## src/rtl/lc3_mem_if.sv

```systemverilog
// Request/response and memory-bus signals between the LC-3 control FSM, the
// memory-access sequencer and the SRAM/IO bus.
interface lc3_mem_if #(
  parameter int DATA_W = 16,
  parameter int ADDR_W = 16
) ();
  logic              Req;
  logic              Req_Write;
  logic [ADDR_W-1:0] Req_Addr;
  logic [DATA_W-1:0] Req_Wdata;
  logic              Busy;
  logic              Ack;
  logic              Timeout_Err;
  logic [DATA_W-1:0] Rdata;
  logic              Mem_CE_n;
  logic              Mem_WE_n;
  logic [ADDR_W-1:0] Mem_Addr;
  logic [DATA_W-1:0] Mem_Wdata;
  logic [DATA_W-1:0] Mem_Rdata;
  logic              Mem_Ready;

  // Sequencer side
  modport slave (
    input  Req, Req_Write, Req_Addr, Req_Wdata, Mem_Rdata, Mem_Ready,
    output Busy, Ack, Timeout_Err, Rdata, Mem_CE_n, Mem_WE_n, Mem_Addr, Mem_Wdata
  );

  // Control FSM plus memory side
  modport master (
    output Req, Req_Write, Req_Addr, Req_Wdata, Mem_Rdata, Mem_Ready,
    input  Busy, Ack, Timeout_Err, Rdata, Mem_CE_n, Mem_WE_n, Mem_Addr, Mem_Wdata
  );
endinterface

```

## src/rtl/lc3_mem_sequencer.sv

```systemverilog
// One read or write per request, completed after a fixed wait or on Mem_Ready
// with a timeout; finishes with a 1-cycle Ack (plus Timeout_Err on timeout).
module lc3_mem_sequencer #(
  parameter int DATA_W      = 16,
  parameter int ADDR_W      = 16,
  parameter int WAIT_CYCLES = 2,
  parameter int USE_READY   = 0,
  parameter int TIMEOUT     = 15
) (
  input  logic     Clk,
  input  logic     Reset,
  lc3_mem_if.slave bus
);

  localparam logic [1:0] S_IDLE   = 2'd0;
  localparam logic [1:0] S_ACCESS = 2'd1;
  localparam logic [1:0] S_DONE   = 2'd2;
  localparam logic [1:0] S_ERR    = 2'd3;

  // Wide enough for TIMEOUT, and for WAIT_CYCLES in fixed mode where TIMEOUT is unused
  localparam int CNT_MAX = (TIMEOUT > WAIT_CYCLES) ? TIMEOUT : WAIT_CYCLES;
  localparam int CNT_W   = $clog2(CNT_MAX + 1);
  localparam logic [CNT_W-1:0] C_WAIT = CNT_W'(WAIT_CYCLES);
  localparam logic [CNT_W-1:0] C_TMO  = CNT_W'(TIMEOUT);

  generate
    if (WAIT_CYCLES < 1) begin : g_bad_wait
      $error("lc3_mem_sequencer: WAIT_CYCLES must be >= 1");
    end
    if (USE_READY != 0 && TIMEOUT <= WAIT_CYCLES) begin : g_bad_tmo
      $error("lc3_mem_sequencer: TIMEOUT must exceed WAIT_CYCLES in ready mode");
    end
  endgenerate

  logic [1:0]        r_state;
  logic [CNT_W-1:0]  r_cnt;
  logic              r_write;
  logic [ADDR_W-1:0] r_addr;
  logic [DATA_W-1:0] r_wdata;
  logic [DATA_W-1:0] r_rdata;

  logic              w_accept;
  logic              w_done;
  logic              w_tmo;
  logic [CNT_W-1:0]  w_cnt_nxt;

  assign w_accept  = bus.Req && (r_state != S_ACCESS);
  assign w_cnt_nxt = r_cnt + CNT_W'(1);

  // w_cnt_nxt is the number of ACCESS cycles completed at the coming edge
  always_comb begin
    w_done = 1'b0;
    w_tmo  = 1'b0;
    if (USE_READY != 0) begin
      w_done = (w_cnt_nxt >= C_WAIT) && bus.Mem_Ready;
      w_tmo  = !w_done && (w_cnt_nxt >= C_TMO);
    end else begin
      w_done = (w_cnt_nxt == C_WAIT);
    end
  end

  always_ff @(posedge Clk) begin
    if (Reset) begin
      r_state <= S_IDLE;
      r_cnt   <= '0;
      r_write <= 1'b0;
      r_addr  <= '0;
      r_wdata <= '0;
      r_rdata <= '0;
    end else begin
      case (r_state)
        S_ACCESS: begin
          r_cnt <= w_cnt_nxt;
          if (w_done) begin
            r_state <= S_DONE;
            if (!r_write) r_rdata <= bus.Mem_Rdata;
          end else if (w_tmo) begin
            r_state <= S_ERR;
          end
        end
        default: begin
          // IDLE, DONE and ERR all accept a new request without a bubble
          if (w_accept) begin
            r_state <= S_ACCESS;
            r_cnt   <= '0;
            r_write <= bus.Req_Write;
            r_addr  <= bus.Req_Addr;
            r_wdata <= bus.Req_Wdata;
          end else begin
            r_state <= S_IDLE;
          end
        end
      endcase
    end
  end

  assign bus.Busy        = (r_state == S_ACCESS);
  assign bus.Ack         = (r_state == S_DONE) || (r_state == S_ERR);
  assign bus.Timeout_Err = (r_state == S_ERR);
  assign bus.Rdata       = r_rdata;
  assign bus.Mem_CE_n    = (r_state != S_ACCESS);
  assign bus.Mem_WE_n    = !((r_state == S_ACCESS) && r_write);
  assign bus.Mem_Addr    = r_addr;
  assign bus.Mem_Wdata   = r_wdata;

endmodule

```

## src/flat_wrapper.sv

```systemverilog
// flat-port wrapper written by rule: the top's interface ports become plain ports
module lc3_mem_sequencer_flat 
#(
  parameter int DATA_W      = 16,
  parameter int ADDR_W      = 16,
  parameter int WAIT_CYCLES = 2,
  parameter int USE_READY   = 0,
  parameter int TIMEOUT     = 15
)
  (Clk, Reset, bus_Req, bus_Req_Write, bus_Req_Addr, bus_Req_Wdata, bus_Mem_Rdata, bus_Mem_Ready, bus_Busy, bus_Ack, bus_Timeout_Err, bus_Rdata, bus_Mem_CE_n, bus_Mem_WE_n, bus_Mem_Addr, bus_Mem_Wdata);
  lc3_mem_if #(.DATA_W(DATA_W), .ADDR_W(ADDR_W)) bus_i ();
  input  logic Clk;
  input  logic Reset;
  input wire logic [$bits(bus_i.Req)-1:0] bus_Req;
  input wire logic [$bits(bus_i.Req_Write)-1:0] bus_Req_Write;
  input wire logic [$bits(bus_i.Req_Addr)-1:0] bus_Req_Addr;
  input wire logic [$bits(bus_i.Req_Wdata)-1:0] bus_Req_Wdata;
  input wire logic [$bits(bus_i.Mem_Rdata)-1:0] bus_Mem_Rdata;
  input wire logic [$bits(bus_i.Mem_Ready)-1:0] bus_Mem_Ready;
  output wire logic [$bits(bus_i.Busy)-1:0] bus_Busy;
  output wire logic [$bits(bus_i.Ack)-1:0] bus_Ack;
  output wire logic [$bits(bus_i.Timeout_Err)-1:0] bus_Timeout_Err;
  output wire logic [$bits(bus_i.Rdata)-1:0] bus_Rdata;
  output wire logic [$bits(bus_i.Mem_CE_n)-1:0] bus_Mem_CE_n;
  output wire logic [$bits(bus_i.Mem_WE_n)-1:0] bus_Mem_WE_n;
  output wire logic [$bits(bus_i.Mem_Addr)-1:0] bus_Mem_Addr;
  output wire logic [$bits(bus_i.Mem_Wdata)-1:0] bus_Mem_Wdata;
  assign bus_i.Req = bus_Req;
  assign bus_i.Req_Write = bus_Req_Write;
  assign bus_i.Req_Addr = bus_Req_Addr;
  assign bus_i.Req_Wdata = bus_Req_Wdata;
  assign bus_i.Mem_Rdata = bus_Mem_Rdata;
  assign bus_i.Mem_Ready = bus_Mem_Ready;
  assign bus_Busy = bus_i.Busy;
  assign bus_Ack = bus_i.Ack;
  assign bus_Timeout_Err = bus_i.Timeout_Err;
  assign bus_Rdata = bus_i.Rdata;
  assign bus_Mem_CE_n = bus_i.Mem_CE_n;
  assign bus_Mem_WE_n = bus_i.Mem_WE_n;
  assign bus_Mem_Addr = bus_i.Mem_Addr;
  assign bus_Mem_Wdata = bus_i.Mem_Wdata;
  lc3_mem_sequencer #(.DATA_W(DATA_W), .ADDR_W(ADDR_W), .WAIT_CYCLES(WAIT_CYCLES), .USE_READY(USE_READY), .TIMEOUT(TIMEOUT)) u_core (.Clk(Clk), .Reset(Reset), .bus(bus_i));
endmodule
```

## config.mk

```make
export PLATFORM = asap7
export DESIGN_NAME = lc3_mem_sequencer_flat
export DESIGN_NICKNAME = d
export VERILOG_FILES = /design/src/rtl/lc3_mem_if.sv /design/src/rtl/lc3_mem_sequencer.sv /design/src/flat_wrapper.sv
export SDC_FILE = /design/constraint.sdc
export NUM_CORES = 1
export LEC_CHECK = 0
export BUFFER_PORTS_ARGS = -buffer_cell BUFx2_ASAP7_75t_R
export CAP_MARGIN = 5
export CELL_PAD_IN_SITES_DETAIL_PLACEMENT = 0
export CELL_PAD_IN_SITES_GLOBAL_PLACEMENT = 1
export CORE_MARGIN = 3
export CORE_UTILIZATION = 38
export CORNER = TC
export CTS_BUF_LIST = BUFx4_ASAP7_75t_R
export DETAILED_ROUTE_END_ITERATION = 8
export PLACE_DENSITY = 0.82
export SYNTH_ARGS = -nofsm -noshare
export SYNTH_HDL_FRONTEND = slang
export SYNTH_SLANG_ARGS = --single-unit
export TNS_END_PERCENT = 100
```

## constraint.sdc

```tcl
# times in ps, capacitances in fF
create_clock -name Clk -period 300 [get_ports Clk]
set_clock_uncertainty 10 [all_clocks]
set_input_delay 30 -clock Clk [delete_from_list [all_inputs] [get_ports Clk]]
set_output_delay 30 -clock Clk [all_outputs]
set_load 5 [all_outputs]
```

[Yosys cells after proc, flatten, opt, wreduce, memory -nomap -nowiden]
Index checks and enable logic that the tools add are counted.
Storage, ports and cells
  output and inout bits: 53
  bits of input ports: 53
  register bits after elaboration: 55
Cells by class
  bitwise gates (word level): 2
  $add $sub $neg: 1
  multiplexer cells: 5
  eq/ne operators: 6
  reduce and logical (&&, ||, !) cells: 7
Operators with widths (number)
  $mux 4: 2
  $add 4x1->4 const B: 1
  $eq 2x2->1 const B: 2
  $eq 4x2->1 const B: 1
  $mux 2: 2
  $ne 2x1->1 const B: 2
  $reduce_and 3->1: 1
  $eq 2x1->1 const B: 1
  $logic_and 1x1->1: 2
  $not 1->1: 2
  $reduce_and 2->1: 1
  $reduce_bool 2->1: 1
  $logic_not 1->1: 1
  $logic_or 1x1->1: 1
  $mux 1: 1

[Depth between registers and ports, before layout]
Gate-level depths: netlist (run 1).
  depth in word-level cells: 4
  mapped depth: 6
  gate-level depth less buffers: 4

[Least setup slack after synthesis (run 1)]
OpenSTA, ideal clock, no wires.
  path kind: register to register
  start point: register u_core.r_state[1]
  end point: register u_core.r_rdata[10] (netlist: u_core.bus.Rdata[10])
  buffers on the path: 2
  period minus slack after synthesis: 247.3 ps
  path slack: 52.7 ps
  cell stages (with the launch flop): 7
  data arrival time: 217.2 ps
  required time: 269.9 ps
  setup time: 20.1 ps
  path through: DFFHQNx1 INVx4 OR5x1 BUFx6f BUFx6f NAND2x1 OA211x2
Between the ends
  word-level cells in the longest chain between the ends: 2
Ends and longest elaborated chain
  start, declared: line lc3_mem_sequencer.sv:35  | logic [1:0] r_state;
  start signal, assigned: line lc3_mem_sequencer.sv:64  | r_state <= S_IDLE;
  start signal, assigned: line lc3_mem_sequencer.sv:75  | r_state <= S_DONE;
  start signal, assigned: line lc3_mem_sequencer.sv:78  | r_state <= S_ERR;
  $eq 2x1->1: line lc3_mem_sequencer.sv:71  | case (r_state)
  $reduce_and 3->1 (no source line)
  end signal, assigned: line lc3_mem_sequencer.sv:76  | if (!r_write) r_rdata <= bus.Mem_Rdata;
  end, declared: line lc3_mem_sequencer.sv:40  | logic [DATA_W-1:0] r_rdata;
Every way passes these cells.
A chain may end at the register's enable or synchronous reset.

[Worst setup path in the final report (run 1)]
  start point: register u_core.r_state[0]
  end point: output bus_Busy
Between the ends
  word-level cells in the longest chain between the ends: 1
Ends and longest elaborated chain
  $eq 2x1->1: line lc3_mem_sequencer.sv:97  | assign bus.Busy = (r_state == S_ACCESS);
  end, declared: line flat_wrapper.sv:20  | output wire logic [$bits(bus_i.Busy)-1:0] bus_Busy;
Every way passes these cells.

==> results by group, run 1 <==
Timing
  • Period utilization: 0.914
  • Final Max Slew Viols: 0
  • FMAX: ~3600 MHz
  • Final hold vios: 0
  • RSZ-0062 raised after global routing: false
  • Fin Hold WS: between 5 and 6 ps
  • Final setup viols: 0
  • Slew @ Worst Pin: between 80 and 90 ps
  • Slew margin rel.: 0.720
  • Setup Total Neg Slack: 0 ps
  • Tmin final: around 270 ps

CTS
  • H-tree depth: 2
  • Clk root buf: BUFx4
  • Post-CTS setup buffers: 0
  • Clock Tree Buf Depth: 2
  • # clock sinks: 55
  • Worst-skew pair later-pin latency: slightly below 60 ps
  • Total CTS buffers: 5
  • CTS tree: built
  • Register clock-pin slew on the reported worst setup and hold paths: around 30 ps

Critical path
  • RR Startpoint: u_core.r_state[1]
  • Reg2Reg Depth: 5
  • Crit path launch type: register
  • WP data required: roughly 260 ps
  • Worst R2R Setup Slack: between 40 and 50 ps
  • Crit Path Category: register to primary output
  • Worst R2R End: u_core.bus.Rdata[10]
  • Max FO, Critical Path: 8
  • Critical Path Sink: bus_Busy
  • Setup crit end kind: primary output
  • Critical Path Start: u_core.r_state[0]
  • CP Data Arrival Time: between 200 and 250 ps

Yosys
  • Avg Inst Size Synth: approximately 0.13 um^2
  • #FFs+latches synth: 55
  • Register area share after synthesis: 0.487
  • Ys Warns: 1
  • Post-synthesis instance total: 251
  • Syn Nets: about 300
  • Library cells used by synthesis: 22
  • Synthesized area: roughly 33 um^2

Drt
  • DRT iter0 DRCs: 56
  • Routed len/inst: approximately 1.9 um
  • Remaining DRCs: 0
  • DR pass1 iterations: 3
  • Drt via density: 5.70
  • Remaining antenna violation count after routing: 0
  • Via Count: roughly 2600
  • DRT Wirelength: 902 um

Power and ir drop
  • Post-layout power: between 0.0004 and 0.0005 W
  • Leak: ~40 nW
  • Peak supply drop: just under 3000 uV
  • Power per Cell Area: about 10000 nW/um^2

Die
  • Core Area: between 80 and 90 um^2
  • Die area: between 200 and 250 um^2
  • Chip height: 15.3 um
  • FP Rows: 33
  • Initial Utilization: 0.400
  • Die width: 15.3 um
  • IO Count: between 100 and 150

Placement
  • Dpl hpwl: approximately 690 um
  • Port Buffers: 104
  • Placed cell area: 41.2 um^2
  • Routability cong.: roughly 0.52

Run
  • Max Cap Viol: 0

Global routing
  • Vias in the first global route: about 2600
  • GRT overflow: 0
  • Total GRT Usage: 0.0448
  • First-pass GRT wire length: roughly 1.3 mm
  • Largest net degree at the start of global routing: 51

Layout
  • Commonest cells after routing, fill and taps aside: BUFx2 (155), INVx1 (55), DFFHQNx1 (55), NAND2x1 (50), OA211x2 (50)
  • Leading cell type in the layout, fill and taps excluded: BUFx2
  • Filler cells: around 470
  • Fraction of final layout cells with drive strength greater than 1: 0.551
  • Inserted Diodes: 0
  • Fin nets: 452
  • Area grow syn2layout: 38.4%
  • Final Cell Area: about 46 um^2

Worst hold path
  • Hold depth: 3
  • Hold_sp: bus_Mem_Rdata[11]
  • Tightest Hold Check Type: input pin to register

Status
  • Outcome: completed
## registers in the layout, summed over array words and instances, names as in the netlist
register              flops
u_core.bus.Mem_Addr      16
u_core.bus.Mem_Wdata     16
u_core.bus.Rdata         16
u_core.r_cnt              4
u_core.r_state            2
u_core.r_write            1
## cells in the mapped netlist
cell type / count / area, um^2
OAI21x1: 1 / 0.117
OA21x2: 1 / 0.102
INVx4: 1 / 0.0875
BUFx6f: 3 / 0.437
NOR2x1: 4 / 0.350
OA211x2: 50 / 5.83
AO21x1: 3 / 0.262
BUFx12f: 1 / 0.262
INVx1: 55 / 2.41
AOI211x1: 1 / 0.175
AND3x1: 1 / 0.0875
BUFx2: 11 / 0.802
OR4x2: 1 / 0.117
OR5x1: 2 / 0.233
AO211x2: 1 / 0.233
DFFHQNx1: 55 / 16.0
AOI21x1: 2 / 0.233
NAND3x1: 1 / 0.160
BUFx3: 2 / 0.175
BUFx4f: 1 / 0.117
OR3x1: 4 / 0.350
NAND2x1: 50 / 4.37
## timing repair
action                                 in CTS  in global routing
hold buffers                               51                  0
endpoints found under the hold margin      54                  0
resized for setup                           0                  0
## stage by stage
step                worst slack (ps)   util  instances
CTS                             24.9  0.554        465
global route                    13.8  0.554        465
detailed placement              54.2  0.501        407
finish                          25.8  0.554        465
floorplan                       52.7      -        251
global placement                55.9  0.501        407
## metal layers
metal	global-route usage	part of all wire	vias up	wire length (um)
M1	-	-	1098	-
M2	0.0807	0.33	1327	294
M3	0.0799	0.42	145	378
M4	0.0214	0.096	77	87
M5	0.0410	0.16	2	141
M6	0	0	0	0
M7	0	0	-	0
## critical path, stage by stage (launching register included)
cell and delay, ps:
DFFHQNx1 83, INVx1 23, NAND2x1 27, INVx1 13
BUFx2 29
## area by class of cell
type / instances / area, um^2 / area share
Sequential cell: 55 / 16.0 / 0.352
Tap cell: 66 / 1.92 / 0.0422
Inverter: 56 / 2.49 / 0.0547
Timing Repair Buffer: 159 / 11.8 / 0.259
Multi-Input combinational cell: 122 / 12.6 / 0.277
Clock buffer: 6 / 0.612 / 0.0134
Clock inverter: 1 / 0.0729 / 0.00160
## worst min-delay path by stage
stage / to / slack (ps)
2_1_floorplan: u_core.bus.Rdata[0] / 39
3_3_place_gp: u_core.r_cnt[3] / 45
3_5_place_dp: u_core.r_cnt[1] / 46
4_1_cts: u_core.bus.Mem_Wdata[3] / 5
5_1_grt: u_core.bus.Mem_Addr[3] / 3
6_report: u_core.bus.Rdata[11] / 6
## power breakdown
part           total, W  internal (W)  leakage [nW]  switching [W]
Combinational  0.000113     0.0000533          26.5      0.0000595
Clock          0.000103     0.0000379         0.793      0.0000652
Sequential     0.000245      0.000234          12.3      0.0000111
## kinds of logic (layout without fill, tap and decap cells)
| family | after synthesis | count (layout) | synth area share |
|---|---|---|---|
| flip-flops | 55 | 55 | 0.487 |
| AO/OA/AOI/OAI | 59 | 59 | 0.211 |
| AND/OR/NAND/NOR | 63 | 63 | 0.172 |
| buffers and inverters | 74 | 222 | 0.130 |
Note: power is estimated with default switching activity, not from simulation.
==> run 2: changes to the inputs <==
- RECOVER_POWER: unset -> 50
- SLEW_MARGIN: unset -> 20
- clock period: 300 -> 310 ps (I/O delays scaled with it)
==> run 2 against run 1 <==
- cell count increased by 0.43%
- count of clock-buffer cells in the layout decreased by 1
- sequential power decreased by 4%
- core utilization decreased by 0.089 points
- non-clock buffer count increased by 1
- first-iteration DRC count increased by 18%
- clock power decreased by 4%
- power decreased by 3.5%
- sequential cell count unchanged
- largest power group unchanged
==> results by group, run 2 (same netlist as run 1, synthesis figures left out) <==
Layout
  • Footprint of the multi-input gates: 12.6 um^2 (unchanged)
  • Fin nets: 453 (was 452)
  • Filler cells: 450 (was 467)
  • Area grow syn2layout: 38.1% (was 38.4%)
  • Commonest cells after routing, fill and taps aside: BUFx2 (156), INVx1 (56), DFFHQNx1 (55), NAND2x1 (50), OA211x2 (50) (was BUFx2 (155), INVx1 (55), DFFHQNx1 (55), NAND2x1 (50), OA211x2 (50))
  • Storage element area: 16.0 um^2 (unchanged)
  • Leading cell type in the layout, fill and taps excluded: BUFx2 (unchanged)
  • Fraction of final layout cells with drive strength greater than 1: 0.551 (about the same)
  • Inserted Diodes: 0 (unchanged)

Timing
  • Final hold vios: 0 (unchanged)
  • Setup Total Neg Slack: 0 ps (unchanged)
  • Fin Hold WS: 6.24 ps (was 5.60 ps)
  • Worst setup margin: 30.9 ps (was 25.8 ps)
  • FMAX: about 3600 MHz
  • Slew @ Worst Pin: 95.2 ps (was 89.6 ps)
  • Slew margin rel.: 0.702 (was 0.720)
  • Tmin final: 279 ps
  • Final Max Slew Viols: 0 (unchanged)
  • Period utilization: 0.900
  • RSZ-0062 raised after global routing: false (unchanged)
  • Final setup viols: 0 (unchanged)

Placement
  • Pre-CTS setup slack: 48.8 ps (was 54.2 ps)
  • Routability cong.: 0.518 (was 0.515)
  • Dpl hpwl: 682 um (was 692 um)
  • Port Buffers: 104 (unchanged)

Die
  • Die width: 15.3 um (unchanged)
  • Die area: 234 um^2 (unchanged)
  • Chip height: 15.3 um (unchanged)
  • Core Area: 82.3 um^2 (unchanged)
  • IO Count: 106 (unchanged)
  • FP Rows: 33 (unchanged)
  • Initial Utilization: 0.400 (unchanged)

Critical path
  • Max stage delay on crit path: 69 ps (was 83 ps)
  • CP Data Arrival Time: 317 ps (was 234 ps)
  • Setup crit end kind: register (was primary output)
  • Crit Path Category: register to register (was register to primary output)
  • Crit path launch type: register (unchanged)
  • CP Cell Sequence: INVx1, OR5x1, BUFx3, NAND2x1, OA211x2 (was INVx1, NAND2x1, INVx1, BUFx2)
  • Max FO, Critical Path: 32 (was 8)
  • WP data required: 348 ps (was 260 ps)
  • CP max stage cell: DFFHQNx1 (unchanged)

Global routing
  • First-pass GRT wire length: 1.33 mm (was 1.32 mm)
  • Largest net degree at the start of global routing: 49 (was 51)
  • Vias in the first global route: 2585 (was 2558)
  • Total GRT Usage: 0.0456 (was 0.0448)
  • GRT overflow: 0 (unchanged)

CTS
  • H-tree depth: 2 (unchanged)
  • Hold buffers post-CTS: 51 (unchanged)
  • Clock Tree Buf Depth: 2 (unchanged)
  • Clk root buf: BUFx4 (unchanged)
  • # clock sinks: 55 (unchanged)
  • Post-CTS setup buffers: 0 (unchanged)
  • Worst-skew pair later-pin latency: 59 ps (was 58 ps)
  • Total CTS buffers: 5 (unchanged)
  • CTS tree: built (unchanged)
  • Register clock-pin slew on the reported worst setup and hold paths: 30 ps (about the same)
  • Cts repair resizes: 0 (unchanged)

Drt
  • Remaining DRCs: 0 (unchanged)
  • WL M4: 100 um (was 87 um)
  • Top sig layer: M5
  • Drt via density: 5.67 (was 5.70)
  • DR pass1 iterations: 3 (unchanged)
  • M3 wire len: 382 um (was 378 um)
  • Routed len/inst: 1.93 um (was 1.94 um)
  • DRT iter0 DRCs: 66 (was 56)
  • DRT Wirelength: 903 um (was 902 um)
  • M2 Wirelength: 284 um (was 294 um)
  • Remaining antenna violation count after routing: 0 (unchanged)
  • Via Count: 2650 (was 2649)

Power and ir drop
  • Power per Cell Area: 9780 nW/um^2 (was 10100 nW/um^2)
  • Leak: 39.2 nW (was 39.6 nW)
  • Peak supply drop: 2540 uV (was 2940 uV)

Run
  • Max Cap Viol: 0 (unchanged)

Status
  • Outcome: completed (unchanged)

Worst hold path
  • Tightest Hold Check Type: input pin to register (unchanged)
[run 2: path summary, 6_finish.rpt]
kind                          start                   to  slack, ps  cells past startpoint
setup / recovery  u_core.r_state[1]  u_core.bus.Rdata[2]         31                      5
hold / removal     bus_Mem_Rdata[9]  u_core.bus.Rdata[9]          6                      3
setup reg to reg  u_core.r_state[1]  u_core.bus.Rdata[2]         31                      5
hold reg to reg     u_core.r_cnt[2]      u_core.r_cnt[2]         59                      1
[run 2: cell type report]
cell class	count	area share
Multi-Input combinational cell	122	0.277
Clock inverter	3	0.00416
Inverter	56	0.0538
Tap cell	66	0.0423
Clock buffer	5	0.0112
Sequential cell	55	0.352
Timing Repair Buffer	160	0.259
[run 2: per-layer routing]
| layer | vias up | global-route usage |
|---|---|---|
| M1 | 1101 | - |
| M2 | 1306 | 0.0790 |
| M3 | 166 | 0.0824 |
| M4 | 77 | 0.0239 |
| M5 | 0 | 0.0412 |
| M6 | 0 | 0 |
| M7 | - | 0 |
[run 2: report_power, final]
part / switching [W] / total, W / internal, W
Combinational: 0.0000583 / 0.000110 / 0.0000515
Sequential: 0.00000994 / 0.000236 / 0.000227
Clock: 0.0000661 / 0.0000986 / 0.0000326
Total: 0.000134 / 0.000445 / 0.000311
[run 2: per-stage QoR]
| stage | std cells | power [W] | cell area (um^2) | util |
|---|---|---|---|---|
| 5_1_grt | 467 | 0.000459 | 45.5 | 0.553 |
| 3_5_place_dp | 408 | 0.000346 | 41.2 | 0.500 |
| 3_3_place_gp | 408 | 0.000345 | 41.2 | 0.500 |
| 6_report | 467 | 0.000445 | 45.5 | 0.553 |
| 2_1_floorplan | 251 | 0.000317 | 33.0 | - |
| 4_1_cts | 467 | 0.000450 | 45.6 | 0.554 |
[run 2: worst max-delay path, delay by kind of cell, from the launching register on]
kind            cells  cell delay, ps
simple gates        2              70
buf+inv             2              81
compound gates      1              30
flops               1              69
==> run 3: changes to the inputs <==
- ABC_AREA: unset -> 1
- CORE_UTILIZATION: 38 -> 40
==> run 3 against run 2 <==
- clock power up 8%
- via count up 11%
- sequential share of layout area down 5.1 points
- critical path depth shrank 1
- sequential cell count stayed put
- maximum frequency up 0.85%
- wire length rose by 7.9%
==> results by group, run 3 <==
Die
  • Initial Utilization: 0.412 (was 0.400)
  • Die area: 247 um^2 (was 234 um^2)
  • Chip height: 15.7 um (was 15.3 um)
  • FP Rows: 35 (was 33)
  • IO Count: 106 (unchanged)
  • Core Area: 91.3 um^2 (was 82.3 um^2)
  • Die width: 15.7 um (was 15.3 um)

Critical path
  • Max stage delay on crit path: 85 ps (was 69 ps)
  • Crit Path Category: register to primary output (was register to register)
  • CP Cell Sequence: INVx6, NOR2x2, NAND2x1, BUFx2 (was INVx1, OR5x1, BUFx3, NAND2x1, OA211x2)
  • RR Startpoint: u_core.r_state[0] (was u_core.r_state[1])
  • Worst R2R End: u_core.bus.Mem_Wdata[8] (was u_core.bus.Rdata[2])
  • WP data required: 269 ps (was 348 ps)
  • Reg2Reg Depth: 6 (was 5)
  • Setup crit end kind: primary output (was register)
  • Worst R2R Setup Slack: 38 ps (was 31 ps)
  • Buf/Inv on CP: 2 (unchanged)
  • CP Data Arrival Time: 236 ps (was 317 ps)
  • CP delay by family, top: flip-flops (was buffers and inverters)
  • Crit path launch type: register (unchanged)
  • Critical Path Start: u_core.r_state[1] (unchanged)
  • Max FO, Critical Path: 7 (was 32)
  • CP max stage cell: DFFHQNx1 (unchanged)

Yosys
  • Yosys top cell area share: 0.426 (was 0.487)
  • Synth top area cells: DFFHQNx1 (43%), AOI21x1 (16%), OAI21x1 (16%) (was DFFHQNx1 (49%), OA211x2 (18%), NAND2x1 (13%))
  • Top-count cell post-synth: DFFHQNx1
  • Async S/R FF share, synth: 0 (unchanged)
  • Post-synthesis instance total: 272 (was 251)
  • #FFs+latches synth: 55 (unchanged)
  • Yosys top cell by area: DFFHQNx1 (unchanged)
  • Synthesized area: 37.6 um^2 (was 33.0 um^2)
  • Commonest cells post-synth: DFFHQNx1 (55), INVx1 (54), AOI21x1 (51), OAI21x1 (51), NAND3x1 (16) (was DFFHQNx1 (55), INVx1 (55), NAND2x1 (50), OA211x2 (50), BUFx2 (11))
  • Avg Inst Size Synth: 0.138 um^2 (was 0.131 um^2)
  • Library cells used by synthesis: 22 (unchanged)
  • Syn Nets: 325 (was 304)
  • Dominant synthesized flop cell: DFFHQNx1 (unchanged)
  • Register area share after synthesis: 0.426 (was 0.487)
  • Ys Warns: 1 (unchanged)

Global routing
  • Vias in the first global route: 2916 (was 2585)
  • GRT overflow: 0 (unchanged)
  • First-pass GRT wire length: 1.50 mm (was 1.33 mm)
  • Total GRT Usage: 0.0477 (was 0.0456)
  • Largest net degree at the start of global routing: 55 (was 49)

Placement
  • Placed cell area: 46.6 um^2 (was 41.2 um^2)
  • Dpl cells: 438 (was 408)
  • Pre-CTS setup slack: 60.9 ps (was 48.8 ps)
  • Routability cong.: 0.510 (was 0.518)
  • Dpl hpwl: 768 um (was 682 um)
  • Port Buffers: 104 (unchanged)

CTS
  • H-tree depth: 2 (unchanged)
  • Clock Tree Buf Depth: 2 (unchanged)
  • Post-CTS setup buffers: 0 (unchanged)
  • Total CTS buffers: 5 (unchanged)
  • Worst-skew pair later-pin latency: 58 ps (was 59 ps)
  • Cts repair resizes: 0 (unchanged)
  • # clock sinks: 55 (unchanged)
  • CTS tree: built (unchanged)
  • Clk root buf: BUFx4 (unchanged)
  • Hold buffers post-CTS: 83 (was 51)
  • Register clock-pin slew on the reported worst setup and hold paths: 30 ps (about the same)

Worst hold path
  • Hold depth: 4 (was 3)
  • Hold path endpoint: u_core.bus.Rdata[1] (was u_core.bus.Rdata[9])
  • Tightest Hold Check Type: input pin to register (unchanged)
  • Hold_sp: bus_Mem_Rdata[1] (was bus_Mem_Rdata[9])

Power and ir drop
  • Switching share of power: 0.331 (was 0.302)
  • Reg power frac: 0.494 (was 0.531)
  • Combinational cell fraction of total power: 0.284 (was 0.247)
  • Leak: 44.0 nW (was 39.2 nW)
  • Internal power: 0.000320 W (was 0.000311 W)
  • NetSw: 0.000158 W (was 0.000134 W)
  • Peak supply drop: 2800 uV (was 2540 uV)
  • Proportion of power drawn by the clock network: 0.221 (was 0.222)
  • Power per Cell Area: 8980 nW/um^2 (was 9780 nW/um^2)

Timing
  • RSZ-0062 raised after global routing: false (unchanged)
  • Final hold vios: 0 (unchanged)
  • Fin Hold WS: 4.09 ps (was 6.24 ps)
  • Setup Total Neg Slack: 0 ps (unchanged)
  • Period utilization: 0.893 (was 0.900)
  • Slew margin rel.: 0.666 (was 0.702)
  • Final setup viols: 0 (unchanged)
  • Tmin final: 277 ps (was 279 ps)
  • Slew @ Worst Pin: 107 ps (was 95.2 ps)
  • Worst setup margin: 33.2 ps (was 30.9 ps)
  • Final Max Slew Viols: 0 (unchanged)
  • FMAX: 3610 MHz (was 3580 MHz)

Status
  • Outcome: completed (unchanged)

Layout
  • Leading cell type in the layout, fill and taps excluded: BUFx2 (unchanged)
  • Inserted Diodes: 0 (unchanged)
  • Fraction of final layout cells with drive strength greater than 1: 0.462 (was 0.551)
  • Area grow syn2layout: 41.6% (was 38.1%)
  • Filler cells: 459 (was 450)
  • Fin cells: 529 (was 467)
  • Fin nets: 511 (was 453)
  • Commonest cells after routing, fill and taps aside: BUFx2 (188), DFFHQNx1 (55), INVx1 (54), OAI21x1 (51), AOI21x1 (51) (was BUFx2 (156), INVx1 (56), DFFHQNx1 (55), NAND2x1 (50), OA211x2 (50))
  • Final Cell Area: 53.3 um^2 (was 45.5 um^2)

Drt
  • DR pass1 iterations: 3 (unchanged)
  • WL M4: 205 um (was 100 um)
  • DRT Wirelength: 974 um (was 903 um)
  • Remaining DRCs: 0 (unchanged)
  • Top sig layer: M5 (unchanged)
  • DRT iter0 DRCs: 79 (was 66)
  • M2 Wirelength: 323 um (was 284 um)
  • Remaining antenna violation count after routing: 0 (unchanged)
  • Drt via density: 5.55 (was 5.67)
  • Routed len/inst: 1.84 um (was 1.93 um)
  • M3 wire len: 369 um (was 382 um)
  • Via Count: 2936 (was 2650)

Run
  • Max Cap Viol: 0 (unchanged)
-- run 3: cell type report --
class,instances,area [um^2],area share
inverters,56,2.54,0.0476
repair buffers,195,14.6,0.274
flip-flops and latches,55,16.0,0.301
well taps,70,2.04,0.0383
clock buffers,7,0.714,0.0134
clock inverters,1,0.0583,0.00109
multi-input cells,145,17.3,0.324
-- run 3: power groups by stage --
stage | sequential, W | clock (W) | combinational (W)
after floorplan | 0.000245 | 0 | 0.0000878
after global placement | 0.000245 | 0 | 0.000120
after detailed placement | 0.000246 | 0 | 0.000120
after CTS | 0.000237 | 0.000109 | 0.000138
after global routing | 0.000237 | 0.000113 | 0.000143
final | 0.000237 | 0.000106 | 0.000136
-- run 3: routing by layer --
layer / vias to the layer above / GRT usage
M1: 1243 / -
M2: 1482 / 0.0850
M3: 162 / 0.0761
M4: 49 / 0.0553
M5: 0 / 0.0228
M6: 0 / 0
M7: - / 0
-- run 3: how the worst max path moves through the flow --
stage,endpoint,cells past startpoint
after floorplan,u_core.bus.Rdata[10],6
after global placement,u_core.bus.Mem_Wdata[8],6
after detailed placement,u_core.bus.Mem_Wdata[8],6
after CTS,bus_Mem_WE_n,4
after global routing,bus_Mem_WE_n,4
final,bus_Mem_WE_n,4
-- run 3: stage by stage --
| stage | power (W) | util |
|---|---|---|
| floorplan | 0.000332 | - |
| detailed placement | 0.000366 | 0.510 |
| global route | 0.000494 | 0.583 |
| finish | 0.000478 | 0.583 |
| global placement | 0.000365 | 0.510 |
| CTS | 0.000484 | 0.584 |
-- run 3: worst reg2reg max path, stage by stage, from the launching register on --
cell and delay, ps:
DFFHQNx1 77, INVx1 31, NAND2x2 20, NAND2x2 17, BUFx10 35, OAI21x1 51, AOI21x1 16
-- run 3: logic make-up (layout without fill, tap and decap cells) --
family	count (synthesis)	after routing	share of synthesized area
AOI/OAI and AO/OA	107	107	0.330
buffers and inverters	72	259	0.113
DFF	55	55	0.426
and+or+nand+nor	38	38	0.131
